===== config.mk =====
export PLATFORM = asap7
export DESIGN_NAME = playertank_draw
export DESIGN_NICKNAME = d
export VERILOG_FILES = /design/src/rtl/tank_pkg.sv /design/src/rtl/sprite_anim_ctr.sv /design/src/rtl/playertank_draw.sv
export SDC_FILE = /design/constraint.sdc
export NUM_CORES = 1
export LEC_CHECK = 0
export BUFFER_PORTS_ARGS = -buffer_cell BUFx2_ASAP7_75t_R
export CORE_AREA = 1 1 14.9 15.1
export CORNER = TC
export CTS_CLUSTER_DIAMETER = 5
export CTS_CLUSTER_SIZE = 40
export DETAILED_ROUTE_END_ITERATION = 6
export DIE_AREA = 0 0 15.9 16.1
export GPL_TIMING_DRIVEN = 0
export SLEW_MARGIN = 25
export SYNTH_ARGS = -nofsm -noshare
export SYNTH_HDL_FRONTEND = slang
export SYNTH_SLANG_ARGS = --single-unit

===== constraint.sdc =====
# times in ps, capacitances in fF
create_clock -name Clk -period 367 [get_ports Clk]
set_clock_uncertainty 15 [all_clocks]
set_input_delay 18.35 -clock Clk [delete_from_list [all_inputs] [get_ports Clk]]
set_output_delay 18.35 -clock Clk [all_outputs]
set_load 0.5 [all_outputs]

===== src/rtl/tank_pkg.sv =====
// Shared constants and types for tank sprite renderers.
//   SPR_W/SPR_H   : sprite box size in pixels
//   ROW_BITS      : sprite ROM row width, 2 bits per pixel
//   ADDR_W        : sprite ROM address width
//   color_idx_t   : 2-bit palette index, 0 is transparent
//   dir_t         : tank facing direction
//   dir_to_flip() : facing direction -> vertical/horizontal mirror flags
package tank_pkg;

  localparam int SPR_W    = 13;
  localparam int SPR_H    = 16;
  localparam int ROW_BITS = 26;
  localparam int ADDR_W   = 11;

  typedef logic [1:0] color_idx_t;

  typedef enum logic [1:0] {
    UP    = 2'd0,
    DOWN  = 2'd1,
    LEFT  = 2'd2,
    RIGHT = 2'd3
  } dir_t;

  typedef struct packed {
    logic flip_v;
    logic flip_h;
  } flip_t;

  // The sprite art faces up/right; down and left are produced by mirroring.
  function automatic flip_t dir_to_flip(input dir_t dir);
    flip_t f;
    f = '0;
    case (dir)
      DOWN:    f.flip_v = 1'b1;
      LEFT:    f.flip_h = 1'b1;
      default: f = '0;
    endcase
    return f;
  endfunction

endpackage


===== src/rtl/sprite_anim_ctr.sv =====
// Tread / sprite animation frame selector.
//   Clk, Reset_n  : pixel clock, asynchronous active-low reset
//   frame_start   : one-cycle pulse per video frame
//   moving        : animate this frame (already latched by the caller)
//   anim_frame    : selected sprite frame, toggles every ANIM_FRAMES frames
module sprite_anim_ctr #(
  parameter int ANIM_FRAMES = 4
) (
  input  logic Clk,
  input  logic Reset_n,
  input  logic frame_start,
  input  logic moving,
  output logic anim_frame
);

  localparam int CNT_W = (ANIM_FRAMES > 1) ? $clog2(ANIM_FRAMES) : 1;
  localparam logic [CNT_W-1:0] CNT_LAST = CNT_W'(ANIM_FRAMES - 1);

  logic [CNT_W-1:0] cnt;

  always_ff @(posedge Clk or negedge Reset_n) begin
    if (!Reset_n) begin
      cnt        <= '0;
      anim_frame <= 1'b0;
    end else if (frame_start && moving) begin
      if (cnt == CNT_LAST) begin
        cnt        <= '0;
        anim_frame <= ~anim_frame;
      end else begin
        cnt <= cnt + CNT_W'(1);
      end
    end
  end

endmodule


===== src/rtl/playertank_draw.sv =====
// Player tank sprite renderer, one pixel per clock, fixed 2-cycle latency.
//   Clk, Reset_n            : pixel clock, asynchronous active-low reset
//   frame_start             : vertical-blank pulse; latches TankX/TankY/flips/moving
//   DrawX, DrawY            : scan position of the pixel being presented
//   TankX, TankY            : tank top-left corner
//   flip_v, flip_h, moving  : facing mirrors and tread animation enable
//   rom_addr                : registered row address to the sprite ROM
//   rom_data                : ROM row returned combinationally for rom_addr
//   pixel_on, color_idx     : opaque-pixel flag and palette index (0 when off)
module playertank_draw
  import tank_pkg::*;
#(
  parameter int SPR_BASE    = 0,
  parameter int ANIM_FRAMES = 4
) (
  input  logic                Clk,
  input  logic                Reset_n,
  input  logic                frame_start,
  input  logic [9:0]          DrawX,
  input  logic [9:0]          DrawY,
  input  logic [9:0]          TankX,
  input  logic [9:0]          TankY,
  input  logic                flip_v,
  input  logic                flip_h,
  input  logic                moving,
  output logic [ADDR_W-1:0]   rom_addr,
  input  logic [ROW_BITS-1:0] rom_data,
  output logic                pixel_on,
  output color_idx_t          color_idx
);

  localparam int ROW_IW = $clog2(SPR_H);
  localparam int COL_IW = $clog2(SPR_W);

  // Column 0 is the MSB pair of the row; columns past SPR_W read as transparent.
  function automatic color_idx_t slice_pix(input logic [ROW_BITS-1:0] row_bits,
                                           input logic [COL_IW-1:0]   col);
    color_idx_t p;
    p = '0;
    for (int i = 0; i < SPR_W; i++) begin
      if (col == COL_IW'(i)) p = row_bits[ROW_BITS-1-2*i -: 2];
    end
    return p;
  endfunction

  logic [9:0] tx_q, ty_q;
  logic       flip_v_q, flip_h_q, moving_q;
  logic       anim_frame;

  always_ff @(posedge Clk or negedge Reset_n) begin
    if (!Reset_n) begin
      tx_q     <= '0;
      ty_q     <= '0;
      flip_v_q <= 1'b0;
      flip_h_q <= 1'b0;
      moving_q <= 1'b0;
    end else if (frame_start) begin
      tx_q     <= TankX;
      ty_q     <= TankY;
      flip_v_q <= flip_v;
      flip_h_q <= flip_h;
      moving_q <= moving;
    end
  end

  // Counter sees the moving flag latched for the frame that is ending.
  sprite_anim_ctr #(
    .ANIM_FRAMES (ANIM_FRAMES)
  ) u_anim (
    .Clk         (Clk),
    .Reset_n     (Reset_n),
    .frame_start (frame_start),
    .moving      (moving_q),
    .anim_frame  (anim_frame)
  );

  // ---- stage 0: box test and row/column index (combinational) ----
  logic [10:0]             x_lo_p0, x_hi_p0, y_lo_p0, y_hi_p0;
  logic                    in_box_p0;
  logic [ROW_IW-1:0]       row_off_p0, row_p0;
  logic [COL_IW-1:0]       col_off_p0, col_p0;
  logic [ADDR_W-1:0]       addr_p0;

  // 11-bit bounds so a tank at the right/bottom edge never wraps to 0.
  assign x_lo_p0   = {1'b0, tx_q};
  assign x_hi_p0   = {1'b0, tx_q} + 11'(SPR_W);
  assign y_lo_p0   = {1'b0, ty_q};
  assign y_hi_p0   = {1'b0, ty_q} + 11'(SPR_H);
  assign in_box_p0 = ({1'b0, DrawX} >= x_lo_p0) && ({1'b0, DrawX} < x_hi_p0) &&
                     ({1'b0, DrawY} >= y_lo_p0) && ({1'b0, DrawY} < y_hi_p0);

  // Offsets are only meaningful inside the box, where the low bits suffice.
  assign row_off_p0 = DrawY[ROW_IW-1:0] - ty_q[ROW_IW-1:0];
  assign col_off_p0 = DrawX[COL_IW-1:0] - tx_q[COL_IW-1:0];
  assign row_p0     = flip_v_q ? ROW_IW'(SPR_H - 1) - row_off_p0 : row_off_p0;
  assign col_p0     = flip_h_q ? COL_IW'(SPR_W - 1) - col_off_p0 : col_off_p0;
  assign addr_p0    = ADDR_W'(SPR_BASE) + (anim_frame ? ADDR_W'(SPR_H) : '0) +
                      ADDR_W'(row_p0);

  // ---- stage 1: ROM address issued, box flag and column carried along ----
  logic              in_box_p1;
  logic [COL_IW-1:0] col_p1;

  always_ff @(posedge Clk or negedge Reset_n) begin
    if (!Reset_n) begin
      rom_addr  <= '0;
      in_box_p1 <= 1'b0;
      col_p1    <= '0;
    end else begin
      in_box_p1 <= in_box_p0;
      col_p1    <= col_p0;
      if (in_box_p0) rom_addr <= addr_p0;
    end
  end

  // ---- stage 2: slice ROM row, apply transparency ----
  color_idx_t pix_p1;
  logic       pixel_on_next;

  assign pix_p1        = slice_pix(rom_data, col_p1);
  assign pixel_on_next = in_box_p1 && (pix_p1 != 2'd0);

  always_ff @(posedge Clk or negedge Reset_n) begin
    if (!Reset_n) begin
      pixel_on  <= 1'b0;
      color_idx <= '0;
    end else begin
      pixel_on  <= pixel_on_next;
      color_idx <= pixel_on_next ? pix_p1 : 2'd0;
    end
  end

endmodule


==> results.txt, run 1 <==
Clock latency on the worst-skew pair, taken at its later pin, is 56 ps. The tools report the wire length of the first global-routing pass as 1.65 mm. The logs give 610 for the net total in the final layout and 0.334 for the sequential fraction of design power.

Along the worst path, the maximum fanout reaches 5. The vertical die dimension works out to 16.1 µm. The power per cell area is 7580 nW/µm², and the final max-slew violation count is 0. After detailed routing, the average wire length per cell comes to 1.59 µm. For this design the static power due to leakage is 42.6 nW. In this run the remaining antenna-violating nets after routing total 0. The ratio of cells with drive above 1 in the final layout is 0.548, and the sequential area share after synthesis is 0.339.

After clock tree synthesis, the clock-pin slew on the worst setup and hold paths is 22 ps. The tools report the die area as 256 µm². At the pin with the least slew margin, the transition time is 187 ps. The overall track demand over capacity in global routing was 0.0493. For the worst setup path, the data required time is 403 ps. The final reports fail on setup timing. Counting along the longest clock path gives a buffer depth of 2. The first routing iteration left 53 violations. The tools report the data arrival time of the critical path as 429 ps. After detailed routing, the number of vias per cell comes to 5.87.

The depth of the worst register-to-register path is 11, and the switching power is 0.151 mW. The synthesis-to-layout area growth is 38.7%. The number of H-tree levels was 2; the routed wire length was 1.01 mm. The number of buffers added on ports is 78, and the post-synthesis async set-or-reset flop share is 1.00. For the starting density of the core, the log shows 0.229. After detailed routing, the wire length on M2 is 374 µm. The number of iterations in the first detailed-routing pass was 4. The nature of the critical path startpoint was a register. The tools report the clock root buffer as BUFx4_ASAP7_75t_R. Placeable core area: 190 µm². The run gives 0 as the number of max-cap violations. Final cell count without fillers: 637. The tightest min-delay check is of the in -> async type.

The run gives 0.318 as the final standard cell utilization of the core. After layout, the design draws a total of 0.459 mW. Counting the buffers created by CTS gives 5. Internal power comes to 0.307 mW. The tools report the final hold violation count as 0.

The final critical-path share of the clock period was 1.07. Count of vias placed by the detailed router: 3738. The final weighted congestion in routability-driven placement is 0.566. In this run, placement finished with an instance count of 556. The worst-case IR drop observed on VDD is 1.78 mV. The run gives 0.482 as the fraction of power consumed by combinational cells. The worst setup path is captured at a register. For the remaining max-slew budget at the tightest pin, the log shows 0.414. The number of different library cells in the post-synthesis netlist is 41, and the number of global-route vias before repair is 3758. After legalization and detailed placement, the total HPWL measured 837 µm. For the number of setup violations in the final report, the log shows 6.

The fmax is 2540 MHz, and the net switching fraction of the power is 0.330. The run gives 39 as the number of sinks handled by clock tree synthesis. Setup repair after global routing could not meet its margin everywhere. The smallest clock period supported by the final layout is computed as 394 ps. Wire segments on M4 add up to 76 µm in the final route.

The I/O pin count was 86. The flip-flop cell with the highest count after synthesis is DFFASRHQNx1_ASAP7_75t_R. After detailed routing, the number of remaining DRC violations is 0. In this run the horizontal extent of the chip is 15.9 µm. The mean post-synth cell area is 0.131 µm². The pin count of the biggest net entering global routing came out at 40. TritonCTS built the clock tree. In the detailed route, the total length drawn on M3 is 486 µm.

Synthesis inferred 39 register bits. The total global routing overflow is 0, and the site row count is 51. The run gives 0.184 as the relative contribution of the clock network to total power.

The flow ran to the end, but the final reports show violations. The cell count after synthesis is 333, and the final worst-path setup slack is -26.6 ps. The run gives 43.6 µm² as the post-synthesis cell area. The critical path is of the reg -> reg type. The run gives 0 as the number of antenna cells inserted. Before CTS, the worst setup slack after placement is -45.9 ps. The total of warnings raised by yosys was 1.
-- critical path, stage by stage, from the launching register on --
cell and delay [ps]:
DFFASRHQNx1_ASAP7_75t_R 63, OR2x2_ASAP7_75t_R 29, FAx1_ASAP7_75t_R 21, INVx1_ASAP7_75t_R 19, FAx1_ASAP7_75t_R 31, INVx1_ASAP7_75t_R 21
MAJx2_ASAP7_75t_R 31, OA22x2_ASAP7_75t_R 24, OA222x2_ASAP7_75t_R 33, OA21x2_ASAP7_75t_R 30, OR4x1_ASAP7_75t_R 42, AO21x2_ASAP7_75t_R 27
-- kinds of logic (layout without fill, tap and decap cells) --
group	after synthesis	in the layout	share of synthesized area
AO/OA/AOI/OAI	105	105	0.263
AND/OR/NAND/NOR	104	104	0.219
buffers and inverters	54	213	0.0702
flip-flops	39	39	0.339
XOR/XNOR	22	22	0.0809
adder cells (fa/ha/maj)	7	7	0.0264
other	2	45	0.00200
-- final timing paths --
check / from / end / slack (ps)
min in group Clk: rom_data[1] / color_idx[1] / 7
max reg2reg: ty_q[0] / rom_addr[0] / -27
min: Reset_n / color_idx[1] / 4
min reg2reg: rom_addr[4] / rom_addr[4] / 46
max in group asynchronous: Reset_n / in_box_p1 / 284
max: ty_q[0] / rom_addr[0] / -27
-- cell usage after synthesis, types with 2 or more instances --
cell / instances / area share
AO22x1_ASAP7_75t_R: 5 / 0.015
XNOR2x2_ASAP7_75t_R: 13 / 0.048
MAJx2_ASAP7_75t_R: 3 / 0.0090
DFFASRHQNx1_ASAP7_75t_R: 39 / 0.34
AND5x1_ASAP7_75t_R: 2 / 0.0053
OA211x2_ASAP7_75t_R: 14 / 0.037
AND2x2_ASAP7_75t_R: 26 / 0.052
AO21x1_ASAP7_75t_R: 38 / 0.076
NOR2x1_ASAP7_75t_R: 17 / 0.034
OA22x2_ASAP7_75t_R: 3 / 0.010
AO32x1_ASAP7_75t_R: 3 / 0.0080
FAx1_ASAP7_75t_R: 3 / 0.014
AO221x1_ASAP7_75t_R: 4 / 0.013
INVx1_ASAP7_75t_R: 33 / 0.033
BUFx3_ASAP7_75t_R: 2 / 0.0040
AND3x1_ASAP7_75t_R: 14 / 0.028
XOR2x2_ASAP7_75t_R: 9 / 0.033
AND4x1_ASAP7_75t_R: 7 / 0.016
BUFx2_ASAP7_75t_R: 17 / 0.028
OR2x2_ASAP7_75t_R: 14 / 0.028
OA33x2_ASAP7_75t_R: 4 / 0.013
OR4x1_ASAP7_75t_R: 6 / 0.014
OR5x1_ASAP7_75t_R: 3 / 0.0080
OAI21x1_ASAP7_75t_R: 6 / 0.016
OA21x2_ASAP7_75t_R: 20 / 0.047
AOI21x1_ASAP7_75t_R: 3 / 0.0080
OR3x1_ASAP7_75t_R: 8 / 0.016
NAND2x1_ASAP7_75t_R: 4 / 0.0080
-- layout by cell type, fill, tap and decap left out, types with 5 or more instances in the layout --
cell type,Yosys,routed
OR4x1_ASAP7_75t_R,6,6
BUFx4_ASAP7_75t_R,0,5
AND4x1_ASAP7_75t_R,7,7
DFFASRHQNx1_ASAP7_75t_R,39,39
AND3x1_ASAP7_75t_R,14,14
TIEHIx1_ASAP7_75t_R,1,39
INVx1_ASAP7_75t_R,33,32
OR2x2_ASAP7_75t_R,14,14
BUFx2_ASAP7_75t_R,17,165
XNOR2x2_ASAP7_75t_R,13,13
XOR2x2_ASAP7_75t_R,9,9
OA21x2_ASAP7_75t_R,20,20
TIELOx1_ASAP7_75t_R,1,6
NOR2x1_ASAP7_75t_R,17,17
OR3x1_ASAP7_75t_R,8,8
AND2x2_ASAP7_75t_R,26,26
OAI21x1_ASAP7_75t_R,6,6
BUFx3_ASAP7_75t_R,2,6
OA211x2_ASAP7_75t_R,14,14
AO21x1_ASAP7_75t_R,38,38
AO22x1_ASAP7_75t_R,5,5
-- final cells by class --
type,count,area (µm²)
tie cells,45,1.97
well taps,102,2.97
multi-input cells,238,25.7
inverters,34,1.52
plain buffers,20,1.56
clock buffers,7,0.889
repair buffers,152,11.1
flip-flops and latches,39,14.8
fillers,966,130
-- per-stage QoR --
| step | TNS (ps) | hold slack [ps] | instance area [µm²] |
|---|---|---|---|
| after floorplan | -146 | -17.8 | 45.5 |
| after global placement | -237 | 27.2 | 54.2 |
| after detailed placement | -244 | 27.6 | 54.2 |
| after CTS | -153 | 4.27 | 60.4 |
| after global routing | -227 | 3.71 | 60.5 |
| final | -140 | 4.01 | 60.5 |
-- timing repair --
action                                  CTS  global route
pin swaps                                 7             6
endpoints found under the setup margin    6             6
setup buffers                             3             1
cloned                                    0             0
hold buffers                             70             0
hold endpoints to repair                 65             0
gates resized for setup                   0             1
-- flip-flops by register name, summed over array words and instances (netlist names) --
name               cells
tx_q                  10
ty_q                  10
rom_addr               5
col_p1                 4
color_idx              2
u_anim.cnt             2
flip_h_q               1
flip_v_q               1
in_box_p1              1
moving_q               1
pixel_on               1
u_anim.anim_frame      1
-- power by group through the flow --
stage          clock network [mW]  registers, mW  logic, mW
6_report                   0.0843          0.153      0.221
5_1_grt                    0.0904          0.155      0.233
4_1_cts                    0.0870          0.154      0.221
3_5_place_dp                    0          0.157      0.205
3_3_place_gp                    0          0.156      0.203
2_1_floorplan                   0          0.154      0.162
-- routing by layer --
metal  track usage  part of all wire
M2          0.0968              0.37
M3           0.101              0.48
M4          0.0167             0.075
M5          0.0272             0.075
M6               0                 0
M7               0                 0
(Power assumes the default switching activity.)
==> run 2: changes to the inputs <==
--- a/config.mk
+++ b/config.mk
@@ -13,7 +13,10 @@
 export DETAILED_ROUTE_END_ITERATION = 6
 export DIE_AREA = 0 0 15.9 16.1
 export GPL_TIMING_DRIVEN = 0
+export SETUP_SLACK_MARGIN = 50.0
 export SLEW_MARGIN = 25
 export SYNTH_ARGS = -nofsm -noshare
 export SYNTH_HDL_FRONTEND = slang
+export SYNTH_HIERARCHICAL = 1
+export SYNTH_MINIMUM_KEEP_SIZE = 0
 export SYNTH_SLANG_ARGS = --single-unit
==> run 2 against run 1 <==
  * The flow finishes with violations (hold timing, setup timing)
  * Wire length rose by 6.7%
  * Power rose by 5.0%
  * Critical path depth rose by 2
  * Largest power group unchanged
==> results.txt, run 2 <==
The number of max-cap violations was 0 (unchanged). Number of H-tree levels: 2 (unchanged). The tools report the routed wire length as 1.08 mm (+6.7%). The synthesis-to-layout area growth came out at 38.8% (about the same). The family with the most delay on the worst path is compound AO/OA/AOI/OAI gates. The overall track demand over capacity in global routing was 0.0526 (+0.00323); the routed wire length on M3 was 514 µm (+5.8%).

The maximum net fanout on the critical path came out at 6 (+1). The tools report the maximum VDD drop as 1.71 mV (-4.1%). Number of different library cells in the post-synthesis netlist: 38 (-7.3%). Path type of the worst min-delay path: in -> async.

The source-to-sink clock delay at the later pin of the worst-skew pair was 57 ps (about the same); the vertical die dimension was 16.1 µm (unchanged). The per-cell routed wire length came out at 1.71 µm (+7.7%). The number of setup violations in the final report came out at 6 (unchanged). The tools report the remaining max-slew budget at the tightest pin as 0.368 (-0.0458).

The tools report the iteration-0 DRC count of the detailed router as 113 (+110%). The run gives 51 (unchanged) as the site row count. The run gives 409 µm (+9.4%) as the wire length on M2.

The logs give 0.482 mW (+5.0%) for the final total power and 3754 (-0.11%) for the number of global-route vias before repair. The data arrival time of the critical path was 478 ps (+49 ps); the number of iterations in the first detailed-routing pass was 3 (-1). In the synthesized netlist, the cells that appear most often are 57 x AO21x1_ASAP7_75t_R, 39 x DFFASRHQNx1_ASAP7_75t_R, 33 x INVx1_ASAP7_75t_R. Pin count of the biggest net entering global routing: 40 (unchanged). The starting density of the core was 0.227 (-0.00214); the leakage component of the power was 41.7 nW (-2.1%). Flip-flop cell with the highest count after synthesis: DFFASRHQNx1_ASAP7_75t_R. The run gives 53.8 µm² (-0.70%) as the area of placed instances. The final hold violation count was 4 (+4); the total of warnings raised by yosys was 33 (+32).

Setup repair after global routing could not meet its margin everywhere. The nature of the critical path startpoint is a register. The horizontal die dimension was 15.9 µm (unchanged). The slew at the pin closest to its max-slew limit is 202 ps (+14.6 ps), and the fmax is 2220 MHz (-13%). For the worst hold slack across all endpoints, the log shows -3.36 ps (-7.37 ps). The tools report the I/O pin count as 86 (unchanged). The final total negative setup slack is -450 ps (-311 ps), and the logic depth of the worst setup path including buffers is 13 (+2). The die area came out at 256 µm² (unchanged).

The library cell used most frequently in the layout, excluding fill and tap cells, is BUFx2_ASAP7_75t_R. Number of antenna cells inserted: 0 (unchanged). The tools report the clock root buffer as BUFx4_ASAP7_75t_R. The slowest stage of the critical path is the DFFASRHQNx1_ASAP7_75t_R cell. The wire length of the first global-routing pass was 1.76 mm (+6.8%). The total global routing overflow is 0 (unchanged). The run gives 60.0 µm² (-0.89%) as the cell area after layout.

Sorting the synthesized cells by area gives the leading types as DFFASRHQNx1_ASAP7_75t_R 34%, AO21x1_ASAP7_75t_R 12%, OA21x2_ASAP7_75t_R 4.5%. Power per cell area: 8030 nW/µm² (+5.9%). The library cells used most frequently in the layout, excluding fill and tap cells, are 159 x BUFx2_ASAP7_75t_R, 57 x AO21x1_ASAP7_75t_R, 39 x DFFASRHQNx1_ASAP7_75t_R, 39 x TIEHIx1_ASAP7_75t_R, 33 x INVx1_ASAP7_75t_R. The most numerous cell in the Yosys netlist is AO21x1_ASAP7_75t_R. The largest buffer count on any clock path was 2 (unchanged). The checks that failed: hold timing, setup timing.

The critical path goes through OR2x2 -> FAx1 -> INVx1 -> FAx1 -> INVx1 -> BUFx3 -> OA21x2 -> OR5x1 -> AND3x1 -> AOI221x1 -> OA211x2 -> AO21x1 -> OA21x2. The post-placement setup slack is -97.3 ps (-51.4 ps). The largest area contributor in the netlist was DFFASRHQNx1_ASAP7_75t_R. The per-cell via count in the routed design is 6.11 (+4.1%), and the count of nets left with antenna violations after detail routing is 0 (unchanged). TritonCTS built the clock tree.

The TritonCTS buffer count is 5 (unchanged). The worst endpoint required time was 395 ps (-8 ps). The worst setup path is captured at a register.

The depth of the worst register-to-register path came out at 13 (+2). The run finished, with violations left. The cell count after synthesis was 331 (-0.60%). The largest incremental delay on the critical path came out at 63 ps (about the same).

The number of buffers added on ports is 79 (+1.3%). The worst path buffer plus inverter count is 3 (+1), and the net total in the final layout is 603 (-1.1%). Clock-pin transition on the worst setup and hold timing paths: 25 ps (+2 ps). Minimum clock period after layout: 450 ps (+56.6 ps). The final weighted congestion in routability-driven placement was 0.532 (-6.0%); the number of sinks handled by clock tree synthesis was 39 (unchanged). The count of placed standard cells including taps came out at 554 (-0.36%). Worst setup path category: reg -> reg. The largest registers in the layout are tx_q: 10 flops, ty_q: 10 flops, rom_addr: 5 flops. The run gives 0 (unchanged) as the final max-slew violation count.

For the post-synthesis cell area, the log shows 43.2 µm² (-0.93%). Number of register bits inferred by synthesis: 39 (unchanged). The mean post-synth cell area is 0.131 µm² (-0.34%), and the fraction of synthesized cell area taken by the top area cell type is 0.342 (+0.00320).

Final worst-path setup slack: -83.2 ps (-56.6 ps). The logs give 0.315 (-0.00283) for the final standard cell utilization of the core and 0 (unchanged) for the number of gates resized after CTS. The ratio of cells with drive above 1 in the final layout works out to 0.497 (-0.0505).

The post-synthesis async set-or-reset flop share came out at 1.00 (unchanged). The tools report the final cell count without fillers as 631 (-0.94%). The sequential area share after synthesis is 0.342 (+0.00320). The final critical-path share of the clock period works out to 1.23 (+0.154).

The logs give 0 (unchanged) for the detailed-route DRC error count and 822 µm (-1.8%) for the half-perimeter wire length of the detailed placement result. The logs give 115 µm (+51%) for the total M4 wirelength after detailed routing and 3853 (+3.1%) for the count of vias placed by the detailed router. For the placeable core area, the log shows 190 µm² (unchanged).
-- run 2: cell types whose count changed after synthesis, moves of 3 or more --
cell / delta
AO32x1_ASAP7_75t_R: +4
BUFx2_ASAP7_75t_R: -3
OA211x2_ASAP7_75t_R: -5
AO21x1_ASAP7_75t_R: +19
AO22x1_ASAP7_75t_R: +4
OAI21x1_ASAP7_75t_R: -3
OA22x2_ASAP7_75t_R: -3
OA33x2_ASAP7_75t_R: -4
OR3x1_ASAP7_75t_R: +4
AND2x2_ASAP7_75t_R: -7
XNOR2x2_ASAP7_75t_R: -3
-- run 2: repair_timing --
item	4_1_cts	5_1_grt
hold endpoints to repair	66	0
hold buffers	66	0
setup endpoints to repair	6	6
setup buffers	2	1
pin swaps	4	0
-- run 2: logic make-up after synthesis --
family | share of synthesized area
AO/OA/AOI/OAI | 0.282
XOR/XNOR | 0.0749
adder cells (fa/ha/maj) | 0.0293
buffers and inverters | 0.0698
flip-flops | 0.342
other | 0.00304
AND/OR/NAND/NOR | 0.199
-- run 2: metal layers --
metal	track usage	vias to the layer above	part of all wire
M7	0	-	0
M6	0	0	0
M5	0.0168	0	0.039
M4	0.0192	33	0.11
M3	0.104	232	0.48
M2	0.117	2088	0.38
M1	-	1500	-
-- run 2: where the power goes --
group / total, mW / leakage [nW] / internal (mW) / switching [mW]
sequential: 0.157 / 6.75 / 0.137 / 0.0199
combinational: 0.222 / 33.4 / 0.127 / 0.0945
clock: 0.102 / 1.52 / 0.0587 / 0.0437
total: 0.482 / 41.7 / 0.324 / 0.158
-- run 2: worst paths after layout --
path / from / end / slack [ps]
worst max-delay path: ty_q[0] / rom_addr[1] / -83
worst min-delay path: Reset_n / ty_q[8] / -3
worst max register to register: ty_q[0] / rom_addr[1] / -83
worst min register to register: u_anim/anim_frame / u_anim/anim_frame / 44
max in group asynchronous: Reset_n / color_idx[1] / 284
min in group Clk: frame_start / tx_q[6] / -0.09
-- run 2: layout make-up --
class,instances,area (µm²)
Buffer,18,1.57
Clock buffer,8,1.12
Fill cell,905,130
Inverter,33,1.44
Multi-Input combinational cell,238,25.3
Sequential cell,39,14.8
Tap cell,102,2.97
Tie cell,45,1.97
Timing Repair Buffer,148,10.8
-- run 2: worst register-to-register path: stages (launching register included) --
cell                     delay (ps)
DFFASRHQNx1_ASAP7_75t_R          63
OR2x2_ASAP7_75t_R                29
FAx1_ASAP7_75t_R                 21
INVx1_ASAP7_75t_R                18
FAx1_ASAP7_75t_R                 31
INVx1_ASAP7_75t_R                31
BUFx3_ASAP7_75t_R                28
OA21x2_ASAP7_75t_R               26
OR5x1_ASAP7_75t_R                47
AND3x1_ASAP7_75t_R               19
AOI221x1_ASAP7_75t_R             18
OA211x2_ASAP7_75t_R              43
AO21x1_ASAP7_75t_R               26
OA21x2_ASAP7_75t_R               22
